Note: the PDK is modified. The flow below ran on ASAP7 with modified .lib files, in which the cells' delays, pin capacitances and power were randomly rescaled. The results are therefore not those of the original ASAP7. The other PDK files (.lef, .gds, wire RC) are unchanged.

File: src/rtl/branch_resolve.sv
// Branch outcome resolution and registered IF redirect request for the pipelined CPU.
// Optional statistics counters are compiled in when BRANCH_STAT_EN is defined.
module branch_resolve #(
  parameter int CNT_W = 32
) (
  input  logic             clk,
  input  logic             reset,
  input  logic             stall,
  input  logic             br_valid,
  input  logic [2:0]       br_type,
  input  logic             equal,
  input  logic             greater,
  input  logic             less,
  input  logic             rs_neg,
  input  logic             rs_zero,
  input  logic [31:0]      pc_id,
  input  logic [15:0]      imm16,
  input  logic             if_ready,
  output logic             redirect,
  output logic [31:0]      redirect_pc,
  output logic             err,
  output logic [CNT_W-1:0] taken_cnt,
  output logic [CNT_W-1:0] ntaken_cnt
);

  typedef enum logic {
    IDLE = 1'b0,
    PEND = 1'b1
  } state_t;

  state_t      state_q, state_d;
  logic        redirect_q, redirect_d;
  logic [31:0] redirect_pc_q, redirect_pc_d;
  logic        err_q, err_d;

  logic        ev;
  logic        taken;
  logic        illegal_br;
  logic [31:0] target;

  assign ev         = br_valid & ~stall & (state_q == IDLE);
  assign illegal_br = br_valid & ~stall & (state_q == PEND);
  assign target     = pc_id + 32'd4 + {{14{imm16[15]}}, imm16, 2'b00};

  always_comb begin
    taken = 1'b0;
    case (br_type)
      3'd0: taken = equal;
      3'd1: taken = ~equal;
      3'd2: taken = rs_neg | rs_zero;
      3'd3: taken = ~rs_neg & ~rs_zero;
      3'd4: taken = rs_neg;
      3'd5: taken = ~rs_neg;
      3'd6: taken = greater;
      3'd7: taken = less;
      default: taken = 1'b0;
    endcase
  end

  // A branch arriving while a redirect is pending is dropped, never evaluated.
  always_comb begin
    state_d       = state_q;
    redirect_d    = redirect_q;
    redirect_pc_d = redirect_pc_q;
    err_d         = err_q;
    case (state_q)
      IDLE: begin
        if (ev && taken) begin
          state_d       = PEND;
          redirect_d    = 1'b1;
          redirect_pc_d = target;
        end
      end
      PEND: begin
        if (illegal_br) begin
          err_d = 1'b1;
        end
        if (if_ready) begin
          state_d    = IDLE;
          redirect_d = 1'b0;
        end
      end
      default: begin
        state_d    = IDLE;
        redirect_d = 1'b0;
      end
    endcase
  end

  always_ff @(posedge clk) begin
    if (reset) begin
      state_q       <= IDLE;
      redirect_q    <= 1'b0;
      redirect_pc_q <= 32'd0;
      err_q         <= 1'b0;
    end else begin
      state_q       <= state_d;
      redirect_q    <= redirect_d;
      redirect_pc_q <= redirect_pc_d;
      err_q         <= err_d;
    end
  end

  assign redirect    = redirect_q;
  assign redirect_pc = redirect_pc_q;
  assign err         = err_q;

`ifdef BRANCH_STAT_EN
  logic [CNT_W-1:0] taken_cnt_q, taken_cnt_d;
  logic [CNT_W-1:0] ntaken_cnt_q, ntaken_cnt_d;

  always_comb begin
    taken_cnt_d  = taken_cnt_q;
    ntaken_cnt_d = ntaken_cnt_q;
    if (ev) begin
      if (taken) begin
        taken_cnt_d = taken_cnt_q + {{(CNT_W-1){1'b0}}, 1'b1};
      end else begin
        ntaken_cnt_d = ntaken_cnt_q + {{(CNT_W-1){1'b0}}, 1'b1};
      end
    end
  end

  always_ff @(posedge clk) begin
    if (reset) begin
      taken_cnt_q  <= '0;
      ntaken_cnt_q <= '0;
    end else begin
      taken_cnt_q  <= taken_cnt_d;
      ntaken_cnt_q <= ntaken_cnt_d;
    end
  end

  assign taken_cnt  = taken_cnt_q;
  assign ntaken_cnt = ntaken_cnt_q;
`else
  assign taken_cnt  = '0;
  assign ntaken_cnt = '0;
`endif

endmodule

File: config.mk
export PLATFORM = asap7
export DESIGN_NAME = branch_resolve
export DESIGN_NICKNAME = d
export VERILOG_FILES = /design/src/rtl/branch_resolve.sv
export SDC_FILE = /design/constraint.sdc
export NUM_CORES = 1
export LEC_CHECK = 0
export ABC_AREA = 0
export BC_NLDM_LIB_FILES = /design/modified/asap7sc7p5t_AO_RVT_FF_nldm_211120.lib /design/modified/asap7sc7p5t_INVBUF_RVT_FF_nldm_220122.lib /design/modified/asap7sc7p5t_OA_RVT_FF_nldm_211120.lib /design/modified/asap7sc7p5t_SIMPLE_RVT_FF_nldm_211120.lib /design/modified/asap7sc7p5t_SEQ_RVT_FF_nldm_220123.lib
export BUFFER_PORTS_ARGS = -buffer_cell BUFx4_ASAP7_75t_R
export CORE_ASPECT_RATIO = 0.5
export CORE_UTILIZATION = 49
export CORNER = BC
export CTS_CLUSTER_SIZE = 25
export DETAILED_ROUTE_END_ITERATION = 10
export HOLD_SLACK_MARGIN = 10.0
export PLACE_DENSITY = 0.79
export SYNTH_ARGS = -nofsm -noshare
export SYNTH_HDL_FRONTEND = slang
export SYNTH_SLANG_ARGS = --single-unit
File: constraint.sdc
# times in ps, capacitances in fF
create_clock -name clk -period 195 [get_ports clk]
set_input_delay 0 -clock clk [delete_from_list [all_inputs] [get_ports clk]]
set_output_delay 0 -clock clk [all_outputs]
set_load 3 [all_outputs]
File: asap7_excerpts/config.mk
# Some lines of asap7/config.mk
# A value set with ?= is a default, which the design's own settings replace.
export DONT_USE_CELLS          = *x1p*_ASAP7* *xp*_ASAP7*
export DONT_USE_CELLS          += SDF* ICG*
export PLACE_DENSITY ?= 0.60
export MIN_ROUTING_LAYER       ?= M2
export MIN_CLK_ROUTING_LAYER   ?= M4
export MAX_ROUTING_LAYER       ?= M7
File: asap7_excerpts/tech.lef
# Some lines of asap7/lef/asap7_tech_1x_201209.lef
LAYER M1
  TYPE ROUTING ;
  DIRECTION VERTICAL ;
  PITCH 0.036 ;
  WIDTH 0.018 ;
END M1
LAYER M2
  TYPE ROUTING ;
  DIRECTION HORIZONTAL ;
  WIDTH 0.018 ;
  PITCH 0.045 0.036 ;
END M2
LAYER M3
  TYPE ROUTING ;
  DIRECTION VERTICAL ;
  PITCH 0.036 ;
  WIDTH 0.018 ;
END M3
LAYER M4
  TYPE ROUTING ;
  DIRECTION HORIZONTAL ;
  PITCH 0.048 ;
  WIDTH 0.024 ;
END M4
LAYER M5
  TYPE ROUTING ;
  DIRECTION VERTICAL ;
  PITCH 0.048 ;
  WIDTH 0.024 ;
END M5
LAYER M6
  TYPE ROUTING ;
  DIRECTION HORIZONTAL ;
  PITCH 0.064 ;
  WIDTH 0.032 ;
END M6
LAYER M7
  TYPE ROUTING ;
  DIRECTION VERTICAL ;
  PITCH 0.064 ;
  WIDTH 0.032 ;
  TYPE ROUTING ;
  DIRECTION VERTICAL ;
END M7
# Some lines of asap7/lef/asap7sc7p5t_28_R_1x_220121a.lef
SITE asap7sc7p5t
  CLASS CORE ;
  SIZE 0.054 BY 0.270 ;
END asap7sc7p5t
File: asap7_excerpts/setRC.tcl
# Some lines of asap7/setRC.tcl
# Resistance in kohm and capacitance in fF, per um of wire. Final timing uses extracted values instead.
set_layer_rc -layer M2 -resistance 4.62311E-02 -capacitance 1.84542E-01
set_layer_rc -layer M3 -resistance 3.63251E-02 -capacitance 1.53955E-01
set_layer_rc -layer M4 -resistance 2.03083E-02 -capacitance 1.89434E-01
set_layer_rc -layer M5 -resistance 1.93005E-02 -capacitance 1.71593E-01
set_layer_rc -layer M6 -resistance 1.18619E-02 -capacitance 1.76146E-01
set_layer_rc -layer M7 -resistance 1.25311E-02 -capacitance 1.47030E-01
set_wire_rc -signal -resistance 3.23151E-02 -capacitance 1.73323E-01
set_wire_rc -clock -resistance 5.13971E-02 -capacitance 1.44549E-01
File: asap7_excerpts/modified/cells.lib
/* modified .lib (not the original values) */
/* An excerpt, not the whole library; the values are the modified ones that the flow read. Cells:
   for some kinds of gate, the type with the most total area after synthesis (run 1). It also covers
   part of the worst setup path after synthesis (run 1). Delay tables are given for some arcs of
   that path, cut to the rows and columns near its slews and loads. Of an arc's conditions, only
   those that set its delay on the path are kept. Further tables are examples, with their first few
   index points only. All files have the units and conditions of the first. Other cells, attributes
   and tables are omitted. */
/* /design/modified/asap7sc7p5t_AO_RVT_FF_nldm_211120.lib (modified) */
library (asap7sc7p5t_AO_RVT_FF_nldm_211120) {
  delay_model : table_lookup;
  capacitive_load_unit (1,ff);
  leakage_power_unit : "1pW";
  time_unit : "1ps";
  voltage_unit : "1V";
  nom_voltage : 0.77;
  lu_table_template (delay_template_7x7_x1) {
    variable_1 : input_net_transition;
    variable_2 : total_output_net_capacitance;
  }
  cell (AO21x1_ASAP7_75t_R) {
    area : 0.08748;
    leakage_power () {
      value : 101.699;
    }
    pin (Y) {
      direction : output;
      function : "(A1 * A2) + (B)";
      max_capacitance : 46.08;
    }
    pin (A1) {
      direction : input;
      capacitance : 0.514607;
    }
    pin (A2) {
      direction : input;
      capacitance : 0.526364;
    }
    pin (B) {
      direction : input;
      capacitance : 0.526604;
    }
  }
  cell (AO221x1_ASAP7_75t_R) {
    area : 0.1458;
    pin (Y) {
      direction : output;
      function : "(A1 * A2) + (B1 * B2) + (C)";
      max_capacitance : 46.08;
      timing () {
        related_pin : "C";
        timing_sense : positive_unate;
        timing_type : combinational;
        when : "(A1 * !A2 * B1 * !B2)";
        cell_fall (delay_template_7x7_x1) {
          index_1 ("5, 10, 20");
          index_2 ("1.44, 2.88, 5.76");
          values ( \
            "26.1341, 30.8685, 39.0869", \
            "27.3927, 32.1244, 40.3449", \
            "29.8965, 34.6358, 42.8631" \
          );
        }
      }
    }
    pin (A1) {
      direction : input;
      capacitance : 0.43525;
    }
    pin (A2) {
      direction : input;
      capacitance : 0.406876;
    }
    pin (B1) {
      direction : input;
      capacitance : 0.473461;
    }
    pin (B2) {
      direction : input;
      capacitance : 0.446196;
    }
    pin (C) {
      direction : input;
      capacitance : 0.443562;
    }
  }
}
/* /design/modified/asap7sc7p5t_INVBUF_RVT_FF_nldm_220122.lib (modified) */
library (asap7sc7p5t_INVBUF_RVT_FF_nldm_211120) {
  lu_table_template (delay_template_7x7_x1) {
    variable_1 : input_net_transition;
    variable_2 : total_output_net_capacitance;
  }
  power_lut_template (power_template_7x7_x1) {
    variable_1 : input_transition_time;
    variable_2 : total_output_net_capacitance;
  }
  cell (BUFx2_ASAP7_75t_R) {
    area : 0.0729;
    leakage_power () {
      value : 80.0203;
    }
    pin (Y) {
      direction : output;
      function : "A";
      max_capacitance : 92.16;
      timing () {
        related_pin : "A";
        timing_sense : positive_unate;
        timing_type : combinational;
        cell_rise (delay_template_7x7_x1) {
          index_1 ("5, 10, 20");
          index_2 ("1.44, 2.88");
          values ( \
            "8.08479, 9.54185", \
            "9.05625, 10.5096", \
            "10.7779, 12.2221" \
          );
        }
      }
      internal_power () {
        related_pin : "A";
        rise_power (power_template_7x7_x1) {
          index_1 ("5, 10, 20");
          index_2 ("1.44, 2.88, 5.76");
          values ( \
            "0.214042, 0.22381, 0.234177", \
            "0.207635, 0.21614, 0.22601", \
            "0.202195, 0.208137, 0.213424" \
          );
        }
      }
    }
    pin (A) {
      direction : input;
      capacitance : 0.652057;
    }
  }
  cell (INVx1_ASAP7_75t_R) {
    area : 0.04374;
    leakage_power () {
      value : 32.29;
    }
    pin (Y) {
      direction : output;
      function : "!A";
      max_capacitance : 46.08;
      timing () {
        related_pin : "A";
        timing_sense : negative_unate;
        timing_type : combinational;
        cell_fall (delay_template_7x7_x1) {
          index_1 ("20, 40, 80");
          index_2 ("1.44, 2.88, 5.76");
          values ( \
            "10.6682, 15.0768, 22.3117", \
            "13.6675, 19.629, 28.6124", \
            "17.3513, 25.2221, 37.4082" \
          );
        }
      }
    }
    pin (A) {
      direction : input;
      capacitance : 0.629019;
    }
  }
}
/* /design/modified/asap7sc7p5t_OA_RVT_FF_nldm_211120.lib (modified) */
library (asap7sc7p5t_OA_RVT_FF_nldm_211120) {
  lu_table_template (delay_template_7x7_x1) {
    variable_1 : input_net_transition;
    variable_2 : total_output_net_capacitance;
  }
  cell (OA211x2_ASAP7_75t_R) {
    area : 0.11664;
    leakage_power () {
      value : 147.226;
    }
    pin (Y) {
      direction : output;
      function : "(A1 * B * C) + (A2 * B * C)";
      max_capacitance : 92.16;
    }
    pin (A1) {
      direction : input;
      capacitance : 0.443756;
    }
    pin (A2) {
      direction : input;
      capacitance : 0.467744;
    }
    pin (B) {
      direction : input;
      capacitance : 0.358354;
    }
    pin (C) {
      direction : input;
      capacitance : 0.366754;
    }
  }
  cell (OA21x2_ASAP7_75t_R) {
    area : 0.10206;
    pin (Y) {
      direction : output;
      function : "(A1 * B) + (A2 * B)";
      max_capacitance : 92.16;
      timing () {
        related_pin : "A2";
        timing_sense : positive_unate;
        timing_type : combinational;
        cell_rise (delay_template_7x7_x1) {
          index_1 ("5, 10");
          index_2 ("1.44, 2.88, 5.76");
          values ( \
            "9.73715, 11.3624, 14.1598", \
            "10.6193, 12.2442, 15.0385" \
          );
        }
      }
    }
    pin (A1) {
      direction : input;
      capacitance : 0.507053;
    }
    pin (A2) {
      direction : input;
      capacitance : 0.531762;
    }
    pin (B) {
      direction : input;
      capacitance : 0.521783;
    }
  }
}
/* /design/modified/asap7sc7p5t_SIMPLE_RVT_FF_nldm_211120.lib (modified) */
library (asap7sc7p5t_SIMPLE_RVT_FF_nldm_250407) {
  lu_table_template (delay_template_7x7) {
    variable_1 : input_net_transition;
    variable_2 : total_output_net_capacitance;
  }
  power_lut_template (power_template_7x7) {
    variable_1 : input_transition_time;
    variable_2 : total_output_net_capacitance;
  }
  cell (AND2x2_ASAP7_75t_R) {
    area : 0.08748;
    cell_leakage_power : 84.0783;
    leakage_power () {
      value : 84.0783;
    }
    pin (Y) {
      direction : output;
      function : "(A * B)";
      max_capacitance : 92.16;
      timing () {
        related_pin : "A";
        timing_sense : positive_unate;
        timing_type : combinational;
        cell_rise (delay_template_7x7) {
          index_1 ("5, 10");
          index_2 ("1.44, 2.88");
          values ( \
            "9.23567, 10.8171", \
            "9.85213, 11.432" \
          );
        }
      }
    }
    pin (A) {
      direction : input;
      capacitance : 0.475043;
    }
    pin (B) {
      direction : input;
      capacitance : 0.484689;
    }
  }
  cell (FAx1_ASAP7_75t_R) {
    area : 0.20412;
    pin (CON) {
      direction : output;
      function : "(!A * !B) + (!A * !CI) + (!B * !CI)";
      max_capacitance : 46.08;
    }
    pin (SN) {
      direction : output;
      function : "(A * B * !CI) + (A * !B * CI) + (!A * B * CI) + (!A * !B * !CI)";
      max_capacitance : 46.08;
      timing () {
        related_pin : "CI";
        timing_sense : positive_unate;
        timing_type : combinational;
        when : "(A * !B)";
        cell_rise (delay_template_7x7) {
          index_1 ("5, 10");
          index_2 ("1.44, 2.88, 5.76, 11.52");
          values ( \
            "21.1579, 31.9685, 53.4859, 96.4553", \
            "22.053, 32.8977, 54.4452, 97.4088" \
          );
        }
      }
    }
    pin (A) {
      direction : input;
      capacitance : 1.73679;
    }
    pin (B) {
      direction : input;
      capacitance : 1.90568;
    }
    pin (CI) {
      direction : input;
      capacitance : 1.4036;
    }
  }
  cell (MAJx2_ASAP7_75t_R) {
    area : 0.13122;
    cell_leakage_power : 135.031;
    leakage_power () {
      value : 135.031;
    }
    pin (Y) {
      direction : output;
      function : "(A * B) + (A * C) + (B * C)";
      max_capacitance : 92.16;
    }
    pin (A) {
      direction : input;
      capacitance : 0.561076;
    }
    pin (B) {
      direction : input;
      capacitance : 1.06309;
    }
    pin (C) {
      direction : input;
      capacitance : 0.915501;
    }
  }
  cell (NAND2x1_ASAP7_75t_R) {
    area : 0.08748;
    cell_leakage_power : 87.6274;
    leakage_power () {
      value : 87.6274;
    }
    pin (Y) {
      direction : output;
      function : "(!A) + (!B)";
      max_capacitance : 46.08;
      timing () {
        related_pin : "A";
        timing_sense : negative_unate;
        timing_type : combinational;
        cell_rise (delay_template_7x7) {
          index_1 ("5, 10");
          index_2 ("0.72, 1.44");
          values ( \
            "5.66111, 7.12276", \
            "6.85761, 8.32799" \
          );
        }
      }
    }
    pin (A) {
      direction : input;
      capacitance : 1.33794;
    }
    pin (B) {
      direction : input;
      capacitance : 1.33988;
    }
  }
  cell (NOR2x1_ASAP7_75t_R) {
    area : 0.08748;
    cell_leakage_power : 32.5698;
    leakage_power () {
      value : 32.5698;
    }
    pin (Y) {
      direction : output;
      function : "(!A * !B)";
      max_capacitance : 46.08;
      timing () {
        related_pin : "A";
        timing_sense : negative_unate;
        timing_type : combinational;
        cell_rise (delay_template_7x7) {
          index_1 ("5, 10, 20");
          index_2 ("0.72, 1.44, 2.88");
          values ( \
            "6.6585, 8.51233, 12.1382", \
            "7.85451, 9.76751, 13.4115", \
            "9.39535, 11.6762, 15.7253" \
          );
        }
      }
    }
    pin (A) {
      direction : input;
      capacitance : 1.1657;
    }
    pin (B) {
      direction : input;
      capacitance : 1.18148;
    }
  }
  cell (OR3x1_ASAP7_75t_R) {
    area : 0.08748;
    cell_leakage_power : 103.386;
    leakage_power () {
      value : 103.386;
    }
    pin (Y) {
      direction : output;
      function : "(A) + (B) + (C)";
      max_capacitance : 46.08;
      timing () {
        related_pin : "A";
        timing_sense : positive_unate;
        timing_type : combinational;
        cell_rise (delay_template_7x7) {
          index_1 ("5, 10");
          index_2 ("0.72, 1.44");
          values ( \
            "6.79016, 8.20495", \
            "7.7467, 9.16327" \
          );
        }
      }
    }
    pin (A) {
      direction : input;
      capacitance : 0.522956;
    }
    pin (B) {
      direction : input;
      capacitance : 0.49055;
    }
    pin (C) {
      direction : input;
      capacitance : 0.517014;
    }
  }
  cell (TIELOx1_ASAP7_75t_R) {
    area : 0.04374;
    cell_leakage_power : 1.13366;
    leakage_power () {
      value : 1.13366;
    }
    pin (L) {
      direction : output;
      function : "0";
    }
  }
  cell (XNOR2x1_ASAP7_75t_R) {
    area : 0.17496;
    pin (Y) {
      direction : output;
      function : "(A * B) + (!A * !B)";
      max_capacitance : 46.08;
      timing () {
        related_pin : "A";
        timing_sense : non_unate;
        timing_type : combinational;
        cell_rise (delay_template_7x7) {
          index_1 ("10, 20");
          index_2 ("0.72, 1.44, 2.88");
          values ( \
            "6.64635, 8.08457, 10.8991", \
            "8.47862, 10.2616, 13.269" \
          );
        }
      }
    }
    pin (A) {
      direction : input;
      capacitance : 1.68122;
    }
    pin (B) {
      direction : input;
      capacitance : 1.69924;
    }
  }
  cell (XNOR2x2_ASAP7_75t_R) {
    area : 0.16038;
    cell_leakage_power : 186.782;
    leakage_power () {
      value : 186.782;
    }
    pin (Y) {
      direction : output;
      function : "(A * B) + (!A * !B)";
      max_capacitance : 92.16;
      internal_power () {
        related_pin : "B";
        rise_power (power_template_7x7) {
          index_1 ("5, 10");
          index_2 ("1.44, 2.88");
          values ( \
            "0.768756, 0.780888", \
            "0.761412, 0.772818" \
          );
        }
      }
    }
    pin (A) {
      direction : input;
      capacitance : 1.08224;
    }
    pin (B) {
      direction : input;
      capacitance : 1.01434;
    }
  }
}
/* /design/modified/asap7sc7p5t_SEQ_RVT_FF_nldm_220123.lib (modified) */
library (asap7sc7p5t_SEQ_RVT_FF_nldm_220123) {
  lu_table_template (delay_template_7x7) {
    variable_1 : input_net_transition;
    variable_2 : total_output_net_capacitance;
  }
  power_lut_template (passive_power_template_7x1) {
    variable_1 : input_transition_time;
  }
  cell (DFFHQNx1_ASAP7_75t_R) {
    area : 0.2916;
    leakage_power () {
      value : 213.991;
    }
    pin (QN) {
      direction : output;
      function : "IQN";
      max_capacitance : 46.08;
      timing () {
        related_pin : "CLK";
        timing_sense : non_unate;
        timing_type : rising_edge;
        cell_rise (delay_template_7x7) {
          index_1 ("5, 10");
          index_2 ("0.72, 1.44");
          values ( \
            "36.4553, 40.0531", \
            "38.154, 41.7088" \
          );
        }
      }
    }
    pin (CLK) {
      direction : input;
      capacitance : 0.51157;
      internal_power () {
        when : "(!D * !QN)";
        fall_power (passive_power_template_7x1) {
          index_1 ("5, 10");
          values ( \
            "0.540154, 0.535794" \
          );
        }
      }
    }
    pin (D) {
      direction : input;
      capacitance : 0.608923;
    }
    ff (IQN,IQNN) {
      clocked_on : "CLK";
      next_state : "!D";
    }
  }
}
(results with the modified .lib)
* The excerpt's cells in the synthesized netlist (run 1) *
cells by type
  cell                           number  total area (um2)
  DFFHQNx1                       35      10.206
  XNOR2x2                        52      8.340
  BUFx2                          97      7.071
  AND2x2                         53      4.636
  OA211x2                        32      3.732
  OA21x2                         33      3.368
  AO21x1                         33      2.887
  INVx1                          65      2.843
  NAND2x1                        29      2.537
  NOR2x1                         27      2.362
  OR3x1                          18      1.575
  AO221x1                        10      1.458
  XNOR2x1                        4       0.700
  MAJx2                          5       0.656
  FAx1                           2       0.408
  TIELOx1                        1       0.044
  types not in the excerpt (23)  146     17.831
  all cells                      642     70.655

* Worst setup path after synthesis (run 1), arc by arc *
OpenSTA, ideal clock, no wires.

launch
  path type = input -> register
  arrival at the input port = 0.0 ps

arc by arc
  cell     arc     edge in and out  input slew (ps)  output load (fF)  cell delay (ps)
  AND2x2   A->Y    rise->rise       0.0              1.77              9.0
  FAx1     CI->SN  rise->rise       5.9              3.39              36.0
  INVx1    A->Y    rise->fall       43.0             1.74              15.2
  AO32x1   A1->Y   fall->fall       18.9             2.06              29.1
  AO21x1   A1->Y   fall->fall       16.7             0.81              19.9
  AO32x1   B2->Y   fall->fall       8.6              1.75              28.1
  AO221x1  C->Y    fall->fall       15.1             1.68              29.5
  XNOR2x1  A->Y    fall->rise       15.0             0.53              7.1
  OA21x2   A2->Y   rise->rise       8.9              0.61              9.5

at the end point
  arrival = 183.4 ps
  data required time = 179.0 ps
  setup slack = -4.3 ps

(results with the modified .lib)
==> results of run 1 <==
-- sequential cells by signal, summed over array words and instances, names as in the netlist --
name and flops:
state_q 1, err 1, redirect_pc 32, redirect 1
-- metal layers --
layer | up-vias | share of wire [%] | global-route usage, %
M6 | 0 | 0 | 0
M4 | 75 | 12 | 2.78
M1 | 2292 | - | -
M3 | 434 | 44 | 17.5
M7 | - | 0 | 0
M2 | 3089 | 40 | 22.4
M5 | 0 | 3.5 | 1.85
-- through the flow --
step                cell area [um2]  instances  power (mW)
finish                         82.3        818       0.951
detailed placement             79.3        781       0.748
floorplan                      73.5        705       0.635
CTS                            82.3        818       0.951
global route                   82.3        818       0.985
global placement               79.3        781       0.745
-- timing repair --
item                      CTS  global route
hold endpoints to repair   20             0
hold buffers               29             0
resized for setup           0             0
-- cells by family after synthesis --
group	count (synthesis)	share of synthesized area, %
simple gates	205	27.1
other cells	1	0.0619
compound gates	157	26.1
buf+inv	165	14.4
flops	35	14.4
xor+xnor	72	16.4
fa+ha+maj	7	1.51
-- layout make-up --
cell class	count	area share, %
Clock buffer	6	0.903
Clock inverter	2	0.159
Inverter	66	3.52
Multi-Input combinational cell	441	61.1
Sequential cell	35	12.4
Tap cell	62	2.20
Tie cell	64	3.40
Timing Repair Buffer	142	16.3
-- tightest hold or removal path: stages --
cell	delay (ps)
BUFx2	7
BUFx4	10
BUFx2	7
OR2x2	10
OA211x2	14
-- worst min path at each step --
stage             start              to  depth (start not counted)
2_1_floorplan  if_ready         state_q                          2
3_3_place_gp      reset             err                          2
3_5_place_dp      reset             err                          2
4_1_cts        if_ready        redirect                          5
5_1_grt        pc_id[0]  redirect_pc[0]                          5
6_report       pc_id[0]  redirect_pc[0]                          5
-- placed cells by master (no fill, tap or decap), drive strengths merged, types with 14 or more instances in the layout --
cell type and count:
OA21 33, AND4 14, TIELO 64, AND3 29, XNOR2 56, NAND2 29
NOR2 27, AO32 18, AO21 33, BUF 148, OA211 32, INV 68
AND2 53, XOR2 16, DFFHQN 35, OR3 18
-- power breakdown --
part / switching, mW / leakage [nW] / internal [mW] / total (mW)
Clock: 0.0982 / 0.641 / 0.0944 / 0.193
Sequential: 0.00738 / 8.13 / 0.222 / 0.229
Combinational: 0.286 / 57.1 / 0.243 / 0.529
Total: 0.392 / 65.9 / 0.559 / 0.951
==> impl_metrics.json, run 1 <==
{
  "status": "finished clean",
  "r2r-end": "redirect_pc[6]",
  "drt_first_pass_iters": 4,
  "port_buffers": 94,
  "fillers": 775,
  "ys_ff_latch": 35,
  "setup_tns_ps": 0,
  "post-synth-top-area-fraction_pct": 14.4,
  "core-area_um2": 141,
  "finClkSkew_ps": 1.55,
  "cts_tree": "done",
  "yosysMostFrequentCell": "BUFx2",
  "drive_above_1_share_pct": 47.9,
  "holdCritPathClass": "input pin to flip-flop",
  "drt_wl_total_um": 1560,
  "num_io_pins": 159,
  "ys_async_sr_fraction_pct": 0,
  "yosys_warnings": 1,
  "synth.cell_area_um2": 70.7,
  "critPathArrivalTime_ps": 191,
  "routed_via_density": 7.20,
  "n_antenna_cell": 0,
  "m3_length_um": 690,
  "yosysTopAreaCell": "DFFHQNx1",
  "die_area_um2": 199,
  "slew_headroom_pct": 74.1,
  "cp-start-kind": "input pin",
  "multi_input_area_um2": 50.3,
  "power_density_nw_per_um2": 11600,
  "r2r_slack_ps": 36,
  "die_w_um": 19.0,
  "worstSetupPathType": "input pin to flip-flop",
  "grt_pass1_wl_um": 2450,
  "crit_path_cell_trace": "BUFx4 -> AND2x4 -> FAx1 -> INVx1 -> AO32x1 -> AO21x1 -> AO32x1 -> AO221x1 -> XNOR2x1 -> OA21x2",
  "cp_top_family": "compound AO/OA/AOI/OAI gates",
  "clk_latency_ps": 25,
  "post-dp-hpwl_um": 1280,
  "path_clk_slew_ps": 11,
  "critical_path_depth": 10,
  "synthTopCellsByCount": "97 x BUFx2, 65 x INVx1, 53 x AND2x2",
  "grt-ovfl-total": 0,
  "grt_pass1_vias": 5323,
  "clk_path_buf_depth": 2,
  "critPathLaunch": "pc_id[15]",
  "rsz0062_at_grt": "false",
  "crit_fanout": 3,
  "wl_m2_um": 616,
  "reg2reg_depth": 7,
  "syn_inst": 642,
  "cts.sinks": 35,
  "antenna_left": 0,
  "wl_m4_um": 192,
  "wl_per_cell_um": 1.90,
  "synthDistinctLibCells": 39,
  "drt_iter0_drc": 156,
  "cp-endpoint": "redirect_pc[23]",
  "irDropWorstVdd_mv": 4.10,
  "routed-via-count": 5890,
  "cts-root-buf": "BUFx4",
  "cp_num_buf_inv": 2,
  "slowest_stage": "AO32x1",
  "place_ws_ps": -5.53,
  "max_freq_ghz": 5.85,
  "maxCapViolations": 0,
  "syn2layout_area_growth_pct": 16.5,
  "grt.total_usage_pct": 9.19,
  "cts_max_level": 2,
  "yosys-top-cells-area": "DFFHQNx1 14%, XNOR2x2 12%, BUFx2 10%",
  "holdWs_ps": 10.5,
  "critPathCaptureType": "flip-flop",
  "period_share_pct": 87.7,
  "syn_area_per_cell_um2": 0.110,
  "crit_top_cell": "AO32x1",
  "p_leak_nw": 65.9,
  "yosysSeqAreaShare_pct": 14.4,
  "finalSetupViolCount": 0,
  "slew_violations": 0,
  "setup_ws_ps": 23.9,
  "ys.flop_type": "DFFHQNx1",
  "cts_buffers": 5,
  "fin_util_pct": 58.2,
  "nets": 818,
  "route.detailed.drc": 0,
  "fin_crit_ps": 171,
  "r2r-start": "state_q",
  "required_ps": 215,
  "grt_max_degree": 30,
  "place.gp.congestion": 0.564,
  "ff_latch_area_um2": 10.2,
  "dieHeight_um": 10.5,
  "start_util_pct": 49.9,
  "fp-row-count": 31,
  "worstMarginPinSlew_ps": 82.9,
  "hold_violations": 0,
  "cts_setup_buffers": 0,
  "max_stage_delay_ps": 32
}
Power figures use the tool's default switching activity.
==> run 2, diff against run 1 <==
Settings changed: CORE_UTILIZATION 49 to 50, CTS_BUF_LIST set to BUFx4_ASAP7_75t_R, PLACE_DENSITY 0.79 to 0.81.
Clock period 195 ps to 140 ps, I/O delays scaled along.
(results with the modified .lib)
==> run 2 against run 1 <==
Against the previous run: the run now ends with setup timing unresolved; register-to-register slack got worse by 37 ps; cell count increased by 17%; first-iteration DRC count shrank 15%; critical path depth is the same; sequential share of layout area decreased by 1.7 points; die area fell by 1.7%; combinational power increased by 74%; non-clock buffer count up 139; largest power group unchanged.
==> impl_metrics.json, run 2 (same netlist as run 1, synthesis figures left out) <==
{
  "multi_input_area_um2": 50.8,
  "route.detailed.drc": 0,
  "hold_violations": 0,
  "period_share_pct": 115,
  "die_w_um": 18.8,
  "rsz0062_at_grt": "true",
  "core-area_um2": 136,
  "maxCapViolations": 0,
  "r2r_slack_ps": -0.9,
  "cp-start-kind": "input pin",
  "routed-via-count": 6514,
  "comb_power_share_pct": 62.7,
  "clockPowerShare_pct": 15.5,
  "worstSetupPathType": "input pin to flip-flop",
  "grt_pass1_vias": 6142,
  "clk_latency_ps": 25,
  "path_clk_slew_ps": 12,
  "holdCritPathClass": "input pin to flip-flop",
  "p_int_mw": 0.870,
  "setup_ws_ps": -20.9,
  "cts_max_level": 2,
  "nets": 957,
  "switchingPower_mw": 0.594,
  "wl_m4_um": 225,
  "drt_iter0_drc": 132,
  "r2r-end": "redirect_pc[24]",
  "cp-endpoint": "redirect_pc[23]",
  "crit_fanout": 3,
  "critPathCaptureType": "flip-flop",
  "syn2layout_area_growth_pct": 35.6,
  "p_sw_share_pct": 40.6,
  "reg2reg_depth": 7,
  "dieHeight_um": 10.4,
  "required_ps": 161,
  "critPathLaunch": "imm16[13]",
  "grt.total_usage_pct": 10.6,
  "largest_reg_flops": 32,
  "start_util_pct": 52.1,
  "grt-ovfl-total": 0,
  "slew_headroom_pct": 86.9,
  "place_area_um2": 91.0,
  "max_freq_ghz": 6.22,
  "finalSetupViolCount": 10,
  "routed_via_density": 6.82,
  "cts.sinks": 35,
  "drt_wl_total_um": 1770,
  "drt_first_pass_iters": 4,
  "die_area_um2": 196,
  "final_common_cell": "BUFx3",
  "p_leak_nw": 77.1,
  "fin_crit_ps": 161,
  "drive_above_1_share_pct": 56.9,
  "post-dp-hpwl_um": 1460,
  "port_buffers": 94,
  "cts-root-buf": "BUFx4",
  "violations": "setup timing",
  "fillers": 663,
  "status": "finished, violations left",
  "cts_tree": "done",
  "worstMarginPinSlew_ps": 42.1,
  "critPathArrivalTime_ps": 181,
  "clk_path_buf_depth": 2,
  "grt_max_degree": 16,
  "ff_latch_area_um2": 10.2,
  "finClkSkew_ps": 0.835,
  "fin_area_um2": 95.8,
  "num_io_pins": 159,
  "p_seq_share_pct": 21.8,
  "holdWs_ps": 10.1,
  "fin_util_pct": 70.7,
  "antenna_left": 0,
  "r2r-start": "state_q",
  "wl_per_cell_um": 1.85,
  "irDropWorstVdd_mv": 4.88,
  "slew_violations": 0,
  "wl_m2_um": 666,
  "place.gp.congestion": 0.582,
  "layout_common_cells": "150 x BUFx3, 90 x BUFx4, 65 x INVx1, 64 x TIELOx1, 52 x XNOR2x2",
  "m3_length_um": 815,
  "power_density_nw_per_um2": 15300,
  "n_antenna_cell": 0,
  "grt_pass1_wl_um": 2770,
  "fp-row-count": 30,
  "cts_buffers": 5
}
## run 2: cell count changes in the layout (fill, tap and decap cells not counted), sizes merged
cell	change
BUF	+138
INV	+1
## run 2: timing repair
action,CTS,global route
endpoints found under the hold margin,18,1
hold buffers,23,1
pin swaps,38,27
setup endpoints to repair,15,21
resized for setup,21,8
cloned,1,0
setup buffers,12,5
## run 2: metal layers
metal  up-vias  global-route usage (%)  share of wire (%)
M1        2572                       -                  -
M2        3377                    24.2                 38
M3         490                    21.3                 46
M4          75                    3.30                 13
M5           0                    2.48                3.5
M6           0                       0                  0
M7           -                       0                  0
## run 2: critical path: stages
cell and delay (ps):
BUFx12f 6, AND2x4 8, FAx1 22, INVx1 11, AO32x1 28, AO21x1 21
AO32x1 30, AO221x1 31, XNOR2x1 12, OA21x2 10
## run 2: final cells by class
cell class	count	share of cell area [%]
clock buffers	5	0.533
clock inverters	3	0.213
inverters	66	3.03
multi-input cells	441	53.1
flip-flops and latches	35	10.7
well taps	60	1.83
tie cells	64	2.92
repair buffers	281	27.8
## run 2: worst min path at each step
stage                         start         endpoint  cells past startpoint
after floorplan            if_ready          state_q                      2
after global placement        reset              err                      2
after detailed placement      reset              err                      2
after CTS                     reset  redirect_pc[15]                      5
after global routing       pc_id[1]   redirect_pc[1]                      5
final                     pc_id[30]  redirect_pc[30]                      5
## run 2: per-stage QoR
stage          setup TNS, ps  total power, mW  setup slack [ps]  std cells
2_1_floorplan           -565            0.888             -57.4        705
3_3_place_gp            -740             1.18             -57.4        907
3_5_place_dp            -790             1.19             -60.4        907
4_1_cts                 -112             1.45             -22.9        950
5_1_grt                 -152             1.51             -24.8        955
6_report                -106             1.46             -20.9        955
## run 2: power groups by stage
stage	combinational [mW]	clock (mW)	sequential, mW
finish	0.918	0.227	0.320
global route	0.952	0.237	0.321
CTS	0.903	0.227	0.320
detailed placement	0.867	0	0.328
global placement	0.856	0	0.328
floorplan	0.562	0	0.327
